## src/rtl/vga.svh

```systemverilog
// vga.svh: VGA frame-counter sideband that travels alongside every pixel.
`ifndef VGA_SVH
`define VGA_SVH
typedef struct packed {
   logic [10:0] hc;
   logic [10:0] vc;
   logic        frame_start;
} vga_fc_t;
`endif

```

## src/rtl/video_fade_pkg.sv

```systemverilog
// video_fade_pkg: brightness constants, register map and FSM states for video_fade_core.
package video_fade_pkg;
`include "vga.svh"
   localparam int LEVEL_W = 5;
   localparam logic [LEVEL_W-1:0] LEVEL_MAX = 5'd16;
   localparam logic REG_CTRL = 1'b0;
   localparam logic REG_FPS  = 1'b1;
   typedef enum logic [1:0] {IDLE, FADE_IN, FADE_OUT} fade_state_e;
endpackage

```

## src/rtl/video_fade_scale.sv

```systemverilog
// video_fade_scale: combinational channel scaler, c * level / 16.
module video_fade_scale
   import video_fade_pkg::*;
#(
   parameter int W = 4
) (
   input  logic [W-1:0]       c_i,
   input  logic [LEVEL_W-1:0] level_i,
   output logic [W-1:0]       c_o
);
   logic [W+LEVEL_W-1:0] prod;
   logic                 unused_prod;
   assign prod        = c_i * level_i;
   // level never exceeds 16, so the product always fits back into W bits
   assign c_o         = prod[W+3:4];
   assign unused_prod = ^{prod[W+LEVEL_W-1], prod[3:0]};
endmodule

```

## src/rtl/video_fade_core.sv

```systemverilog
// video_fade_core: one-stage RGB pipeline with register-controlled brightness fade.
// Define VIDEO_FADE_DONE_EN to add the fade_done completion pulse output.
module video_fade_core
   import video_fade_pkg::*;
#(
   parameter int RSIZE    = 4,
   parameter int GSIZE    = 4,
   parameter int BSIZE    = 4,
   parameter int RGB_SIZE = 12
) (
   input  logic                clk,
   input  logic                rst,
   input  logic                avs_address,
   input  logic                avs_write,
   input  logic [31:0]         avs_writedata,
   input  vga_fc_t             src_fc,
   input  logic                src_vld,
   input  logic [RGB_SIZE-1:0] src_rgb,
   output logic                src_rdy,
   output vga_fc_t             snk_fc,
   output logic                snk_vld,
   output logic [RGB_SIZE-1:0] snk_rgb,
   input  logic                snk_rdy
`ifdef VIDEO_FADE_DONE_EN
   ,output logic               fade_done
`endif
);
   fade_state_e          state_q, state_d;
   logic [LEVEL_W-1:0]   level_q, level_d;
   logic [7:0]           cnt_q, cnt_d, fps_q, fps_d, fps_eff;
   logic                 enable_q, enable_d, snk_vld_q, snk_vld_d;
   vga_fc_t              snk_fc_q, snk_fc_d;
   logic [RGB_SIZE-1:0]  snk_rgb_q, snk_rgb_d, scaled;
   logic                 wr_ctrl, wr_fps, in_xfer, tick, at_end, unused_wdata;
   assign wr_ctrl      = avs_write & (avs_address == REG_CTRL);
   assign wr_fps       = avs_write & (avs_address == REG_FPS);
   assign src_rdy      = snk_rdy | ~snk_vld_q;
   assign in_xfer      = src_vld & src_rdy;
   // a ctrl write wins over a simultaneous frame_start, which then goes uncounted
   assign tick         = in_xfer & src_fc.frame_start & ~wr_ctrl;
   assign fps_eff      = (fps_q == 8'd0) ? 8'd1 : fps_q;
   assign at_end       = (state_q == FADE_IN && level_q == LEVEL_MAX) || (state_q == FADE_OUT && level_q == '0);
   assign unused_wdata = ^avs_writedata[31:8];
   always_comb begin
      state_d = state_q;
      level_d = level_q;
      cnt_d   = cnt_q;
      if (wr_ctrl && (avs_writedata[2] || avs_writedata[1])) begin
         state_d = avs_writedata[2] ? FADE_OUT : FADE_IN;
         cnt_d   = '0;
      end else if (tick && state_q != IDLE) begin
         if (at_end) begin
            state_d = IDLE;
            cnt_d   = '0;
         end else if (cnt_q + 8'd1 >= fps_eff) begin
            cnt_d   = '0;
            level_d = (state_q == FADE_IN) ? level_q + 5'd1 : level_q - 5'd1;
            state_d = (level_d == LEVEL_MAX || level_d == '0) ? IDLE : state_q;
         end else begin
            cnt_d = cnt_q + 8'd1;
         end
      end
   end
   video_fade_scale #(.W(RSIZE)) u_r (.c_i(src_rgb[RGB_SIZE-1 -: RSIZE]), .level_i(level_d), .c_o(scaled[RGB_SIZE-1 -: RSIZE]));
   video_fade_scale #(.W(GSIZE)) u_g (.c_i(src_rgb[GSIZE+BSIZE-1 -: GSIZE]), .level_i(level_d), .c_o(scaled[GSIZE+BSIZE-1 -: GSIZE]));
   video_fade_scale #(.W(BSIZE)) u_b (.c_i(src_rgb[BSIZE-1:0]), .level_i(level_d), .c_o(scaled[BSIZE-1:0]));
   assign enable_d  = wr_ctrl ? avs_writedata[0] : enable_q;
   assign fps_d     = wr_fps ? avs_writedata[7:0] : fps_q;
   assign snk_vld_d = src_rdy ? src_vld : snk_vld_q;
   assign snk_fc_d  = in_xfer ? src_fc : snk_fc_q;
   assign snk_rgb_d = in_xfer ? (enable_q ? scaled : src_rgb) : snk_rgb_q;
   always_ff @(posedge clk or negedge rst) begin
      if (!rst) begin
         state_q   <= IDLE;
         level_q   <= LEVEL_MAX;
         cnt_q     <= '0;
         enable_q  <= 1'b0;
         fps_q     <= 8'd1;
         snk_vld_q <= 1'b0;
         snk_fc_q  <= '0;
         snk_rgb_q <= '0;
      end else begin
         state_q   <= state_d;
         level_q   <= level_d;
         cnt_q     <= cnt_d;
         enable_q  <= enable_d;
         fps_q     <= fps_d;
         snk_vld_q <= snk_vld_d;
         snk_fc_q  <= snk_fc_d;
         snk_rgb_q <= snk_rgb_d;
      end
   end
   assign snk_vld = snk_vld_q;
   assign snk_fc  = snk_fc_q;
   assign snk_rgb = snk_rgb_q;
`ifdef VIDEO_FADE_DONE_EN
   logic done_q;
   always_ff @(posedge clk or negedge rst) begin
      if (!rst) done_q <= 1'b0;
      else      done_q <= (state_q != IDLE) && (state_d == IDLE);
   end
   assign fade_done = done_q;
`endif
endmodule

```

## config.mk

```make
export PLATFORM = ihp-sg13g2
export DESIGN_NAME = video_fade_core
export DESIGN_NICKNAME = d
export VERILOG_FILES = /design/src/rtl/video_fade_pkg.sv /design/src/rtl/video_fade_scale.sv /design/src/rtl/video_fade_core.sv
export VERILOG_INCLUDE_DIRS = /design/src /design/src/rtl
export SDC_FILE = /design/constraint.sdc
export NUM_CORES = 1
export LEC_CHECK = 0
export BUFFER_PORTS_ARGS = -buffer_cell sg13g2_buf_2
export CAP_MARGIN = 20
export CORE_ASPECT_RATIO = 1.5
export CORE_UTILIZATION = 45
export CTS_CLUSTER_DIAMETER = 60
export DETAILED_ROUTE_END_ITERATION = 7
export HOLD_SLACK_MARGIN = 0.06
export PLACE_DENSITY = 0.7
export SETUP_SLACK_MARGIN = 0.2
export SYNTH_ARGS = -nofsm -noshare
export SYNTH_HDL_FRONTEND = slang
export SYNTH_SLANG_ARGS = --single-unit
```

## constraint.sdc

```tcl
create_clock -name clk -period 3.4 [get_ports clk]
set_input_delay 0.34 -clock clk [delete_from_list [all_inputs] [get_ports clk]]
set_output_delay 0.34 -clock clk [all_outputs]
set_load 0.01 [all_outputs]
```

# --- Word-level counts from Yosys, hierarchy flattened ---
# Cells that the tools add are included.
op_classes:
  n_reduce_logical: 15
  n_eq_ne: 4
  magnitude_cmp: 1
  n_addsub: 3
  multipliers: 3
  n_bitwise: 9
  mux: 17
ops:
  columns: ["cell", "count"]
  rows:
  - ["two-way mux 8 bit", 5]
  - ["two-way mux 5 bit", 5]
  - ["multiplier 4 x 5 -> 8 bit", 3]
  - ["two-way mux 12 bit", 1]
  - ["two-way mux 2 bit", 6]
  - ["equality test 5 bit (second input constant)", 2]
  - ["zero test 5 bit", 2]
  - ["adder 8 x 1 -> 8 bit (second input constant)", 1]
  - ["greater-or-equal comparator 8 bit", 1]
  - ["zero test 8 bit", 1]
  - ["nonzero test 3 bit", 2]
  - ["adder 5 x 1 -> 5 bit (second input constant)", 1]
  - ["AND 1 bit", 5]
  - ["subtractor 5 x 1 -> 5 bit (second input constant)", 1]
  - ["logical AND 1 bit", 4]
  - ["nonzero test 2 bit", 2]
  - ["logical OR 1 bit", 3]
  - ["NOT 1 bit", 3]
  - ["AND reduction 3 bit", 1]
  - ["equality test 2 x 1 -> 1 bit (second input constant)", 1]
  - ["equality test 2 bit (second input constant)", 1]
  - ["OR 1 bit", 1]
word_totals:
  elab_cells: 62
  output_inout_bits: 37
  regBits: 60

# --- Logic depth before layout (Yosys ltp) ---
logic_depth:
  word_depth: 10
  ltp_mapped: 22
  ltp_nobuf: 16

# --- Modules after synthesis ---
# Synthesis repeated with hierarchy kept, for this count alone.
unflattened:
  cells_unflattened: 686
  hier_area_um2: 9734.0
modules_own_cells:
  columns: ["module", "instances", "area_each_um2", "seq_area_each_um2", "cells_each"]
  rows:
  - ["video_fade_core", 1, 5711.6, 2939.3, 326]
  - ["video_fade_scale", 3, 1340.8, 0.0, 120]

# --- Worst setup path after synthesis ---
# No wires, ideal clock.
synth_timing:
  kind: "register -> register"
  from: "register cnt_q[1]"
  to: "register snk_rgb_q[3], in the netlist snk_rgb[3]"
  required_ns: 3.259
  stages_incl_launch_ff: 22
  setup_time_ns: 0.141
  setup_slack_ns: 0.616
  period_less_slack_ns: 2.784
  arrival_time_ns: 2.643
  cell_sequence: "dfrbpq_1 > buf_8 > and4_1 > buf_8 > and2_2 > a221oi_1 > nor4_2 > a221oi_1 > buf_4 > buf_8 > a21o_1 > buf_4 > a221oi_1 > buf_2 > nand3_1 > a221oi_1 > nor2_2 > a221oi_1 > nand2b_1 > o21ai_1 > xor2_1 > a221oi_1"
synth_between:
  elab_chain_len: 8
synth_rtl:
  columns: ["element", "line", "source"]
  rows:
  - ["from (decl)", "video_fade_core.sv:30", "logic [7:0] cnt_q, cnt_d, fps_q, fps_d, fps_eff;"]
  - ["from (signal assigned)", "video_fade_core.sv:85", "cnt_q <= cnt_d;"]
  - ["adder 8 x 1 -> 8 bit", "video_fade_core.sv:55", "end else if (cnt_q + 8'd1 >= fps_eff) begin"]
  - ["greater-or-equal comparator 8 bit", "video_fade_core.sv:55", null]
  - ["two-way mux 5 bit", "video_fade_core.sv:55", null]
  - ["two-way mux 5 bit", "video_fade_core.sv:52", "if (at_end) begin"]
  - ["two-way mux 5 bit", "video_fade_core.sv:51", "end else if (tick && state_q != IDLE) begin"]
  - ["two-way mux 5 bit", "video_fade_core.sv:48", "if (wr_ctrl && (avs_writedata[2] || avs_writedata[1])) begin"]
  - ["multiplier 4 x 5 -> 8 bit", "video_fade_scale.sv:13", "assign prod = c_i * level_i;"]
  - ["two-way mux 12 bit", "video_fade_core.sv:71", "assign snk_rgb_d = in_xfer ? (enable_q ? scaled : src_rgb) : snk_rgb_q;"]
  - ["to (signal assigned)", "video_fade_core.sv:90", "snk_rgb_q <= snk_rgb_d;"]
  - ["to (decl)", "video_fade_core.sv:33", "logic [RGB_SIZE-1:0] snk_rgb_q, snk_rgb_d, scaled;"]
# Every way passes these cells.
# A chain may end at the register's enable or synchronous reset.

# --- Final worst setup path ---
# Same ends and word-level chain as after synthesis.

==> key figures <==
Setup path
  – Crit-path max cell delay: 0.24 ns
  – Startpoint Class: flop
  – Family with the most delay on the worst path: compound AO/OA/AOI/OAI gates
  – CP Data Required Time: 3.55 ns
  – CP Class: flop to flop
  – R2R depth: 19
  – Most used cell along the critical path: a221oi_1
  – Critical path cell sequence: and4_2 -> and2_2 -> a221oi_1 -> buf_2 -> nor4_2 -> a221oi_1 -> buf_4 -> buf_1 -> a21o_1 -> a221oi_1 -> mux2_1 -> a221oi_1 -> buf_2 -> mux2_1 -> a221oi_1 -> nand2b_1 -> o21ai_1 -> xor2_1 -> a221oi_1
  – Critical Path End: snk_rgb[3]
  – Total stage count of the critical path: 19
  – CP endpoint kind: flop
  – Critical Path Start: cnt_q[1]
  – Max stage delay cell, worst path: and4_2
  – CP arrival: 3.24 ns
  – RR Startpoint: cnt_q[1]
  – Worst path bufs/invs: 4
  – Worst-path fanout max: 8
  – Reg2reg end: snk_rgb[3]
  – Flop2flop setup slack: 0.31 ns

Logic synthesis
  – Mux contribution to synthesized area: 7.75%
  – Post-synthesis compound-gate area fraction: 20.2%
  – Synth top area cells: dfrbpq_1 29%, mux2_1 7.8%, o21ai_1 7.4%
  – Cell variety after synth: 35
  – Post-synthesis simple-gate area fraction: 27.7%
  – FF+latch count, synth: 60
  – Syn Inst Count: 748
  – Syn_nets: 821
  – Synthesized area: 10100 µm²
  – Main combinational cell family by area after synthesis: simple AND/OR/NAND/NOR gates
  – Yosys top cell by area: dfrbpq_1
  – Top cell type's share of synthesized area: 29.2%
  – Warnings, synthesis: 1
  – Register area share after synthesis: 29.2%
  – Post-Syn Area per Cell: 13.5 µm²
  – Post-synthesis xor/xnor area fraction: 6.63%

Global routing
  – Largest net degree at the start of global routing: 17
  – First-pass GRT wire length: 38300 µm
  – GRT Util Overall: 9.62%
  – Initial antenna violation count: 0
  – Number of global-route vias before repair: 5670
  – Grt total ovfl: 0

Drt
  – Drt wl/cell: 28.9 µm
  – Drt first pass iters: 5
  – Final WL: 25000 µm
  – Iter 0 DRT Violations: 590
  – Post-route ant nets: 0
  – Vias/cell: 7.11
  – DRC Markers: 0
  – Via count: 6154

Pwr
  – Clock power frac: 37.8%
  – Lkg Pwr: 720 nW
  – Switching pwr: 579 µW
  – Logic pwr share: 18.9%
  – Share of power burned in registers: 43.3%
  – Power Density: 221 nW/µm²
  – Pwr Total: 2.56 mW
  – P_int: 1.98 mW
  – Worst VDD drop: 0.00988 V
  – Switch share: 22.6%

Place
  – DP Worst Slack: 0.129 ns
  – GPL Wtd Cong: 0.523
  – Placed Instances: 826
  – IO buf count: 85
  – Placed cell area: 10600 µm²
  – Detailed-placement wirelength estimate: 19900 µm

Clock network
  – Root Buffer: buf_8
  – CTS tree: built
  – Skew-Pair Late Insertion Delay: 0.29 ns
  – Clock buffer depth: 2
  – H-tree depth: 4
  – # clock sinks: 60
  – TritonCTS buffer count: 17
  – Clock-pin slew of the registers on the worst-case setup and hold paths: 0.03 ns

Timing
  – Slew Viols, Final: 0
  – Post-layout min period: 3.09 ns
  – Count of endpoints failing hold in the final timing report: 0
  – Hold Slack: 0.222 ns
  – Worst-Margin Slew: 0.382 ns
  – Tcrit/Tclk final: 90.8%
  – Slew headroom: 84.8%
  – RSZ-0062 raised after global routing: false
  – Worst setup margin: 0.313 ns
  – # setup viols final: 0
  – Max-fanout violation count: 1
  – Peak Freq: 324 MHz
  – Setup tns final: 0 ns
  – Worst clock skew: 0.00982 ns

Layout
  – Final core area utilization: 52.7%
  – Net count, final: 936
  – Antenna Cells: 0
  – Fin area: 11600 µm²
  – Share of cells above drive strength 1: 15.6%
  – Fillers: 1264
  – Commonest non-fill, non-tap cell in the layout: buf_2
  – P&R area growth vs syn: 15.2%
  – Most frequent cells in the layout: 92 x buf_2, 82 x o21ai_1, 76 x buf_1
  – Finished Layout Cells: 865

Floorplan
  – Row count: 48
  – Tapcell count: 0
  – Starting density of the core: 45.7%
  – Top Ports: 110
  – Die Ht: 218 µm
  – DIE AREA: 34300 µm²
  – Die width: 157 µm
  – Core ar.: 22000 µm²

Run status
  – Failing checks: max-fanout violations
  – Status: finished with violations

Hold path
  – Worst hold path class: input port to flop

Job
  – Max cap viols: 0
[routing by layer]
metal,global-route usage [%],wire (µm),vias up
Metal5,0,36,-
Metal3,12.4,9690,304
Metal2,26.5,13000,2900
Metal4,1.00,2230,5
Metal1,-,-,2945
[worst register-to-register path: cells and delay by family (launching register included)]
kind / cells / stage delay, ns
AOI/OAI and AO/OA: 8 / 1.07
and+or+nand+nor: 4 / 0.70
buffers and inverters: 4 / 0.50
muxes: 2 / 0.32
DFF: 1 / 0.22
xor gates and xnor gates: 1 / 0.13
[what timing repair did]
action                                  4_1_cts  5_1_grt
setup buffers                                 1       17
gates cloned                                  0        0
resized for setup                             0       13
endpoints found under the setup margin        4       12
endpoints found under the hold margin         0        0
pin swaps                                     1       10
hold buffers                                  0        0
[Yosys cell counts]
| cell | n |
|---|---|
| a21o_1 | 26 |
| a21oi_1 | 47 |
| a21oi_2 | 1 |
| a221oi_1 | 23 |
| a22oi_1 | 17 |
| and2_1 | 20 |
| and2_2 | 1 |
| and3_1 | 12 |
| and4_1 | 4 |
| buf_1 | 52 |
| buf_2 | 12 |
| buf_4 | 7 |
| buf_8 | 5 |
| dfrbpq_1 | 60 |
| inv_1 | 26 |
| inv_2 | 1 |
| mux2_1 | 43 |
| nand2_1 | 68 |
| nand2_2 | 2 |
| nand2b_1 | 17 |
| nand3_1 | 44 |
| nand3b_1 | 6 |
| nand4_1 | 26 |
| nor2_1 | 36 |
| nor2_2 | 5 |
| nor2b_1 | 13 |
| nor3_1 | 18 |
| nor4_1 | 9 |
| nor4_2 | 3 |
| o21ai_1 | 82 |
| or2_1 | 5 |
| or3_1 | 3 |
| or4_1 | 8 |
| xnor2_1 | 31 |
| xor2_1 | 15 |
[how the worst min path moves through the flow]
stage | depth (start not counted) | slack [ns] | end | start
final | 2 | 0.22 | fps_q[0] | avs_writedata[0]
after global routing | 2 | 0.19 | snk_vld | src_vld
after detailed placement | 2 | 0.28 | snk_rgb[4] | snk_rgb[4]
after global placement | 2 | 0.27 | snk_rgb[4] | snk_rgb[4]
after floorplan | 2 | 0.26 | fps_q[0] | fps_q[0]
after CTS | 2 | 0.20 | snk_vld | src_vld
[cells by family after synthesis]
group / after synthesis
AOI/OAI and AO/OA: 196
DFF: 60
xor gates and xnor gates: 46
muxes: 43
buffers and inverters: 103
and+or+nand+nor: 300
[registers in the layout (all words and copies together), names as in the netlist]
name and cells:
snk_rgb 12, fps_q 8, enable_q 1, level_q 5
state_q 2, snk_fc 23, cnt_q 8, snk_vld 1
[power by group through the flow]
stage	Combinational, mW	Sequential (mW)	Clock (mW)
6_report	0.485	1.11	0.967
5_1_grt	0.530	1.12	1.01
4_1_cts	0.480	1.11	0.975
3_5_place_dp	0.477	1.11	0
3_3_place_gp	0.463	1.11	0
2_1_floorplan	0.312	1.11	0
[layout make-up]
cell class | instances | area (µm²) | area share (%)
clock inverters | 4 | 21.8 | 0.188
multi-input cells | 585 | 6290 | 54.2
inverters | 27 | 149 | 1.28
flip-flops and latches | 60 | 2950 | 25.4
repair buffers | 172 | 1440 | 12.4
clock buffers | 17 | 749 | 6.46
Power figures use the tool's default switching activity.
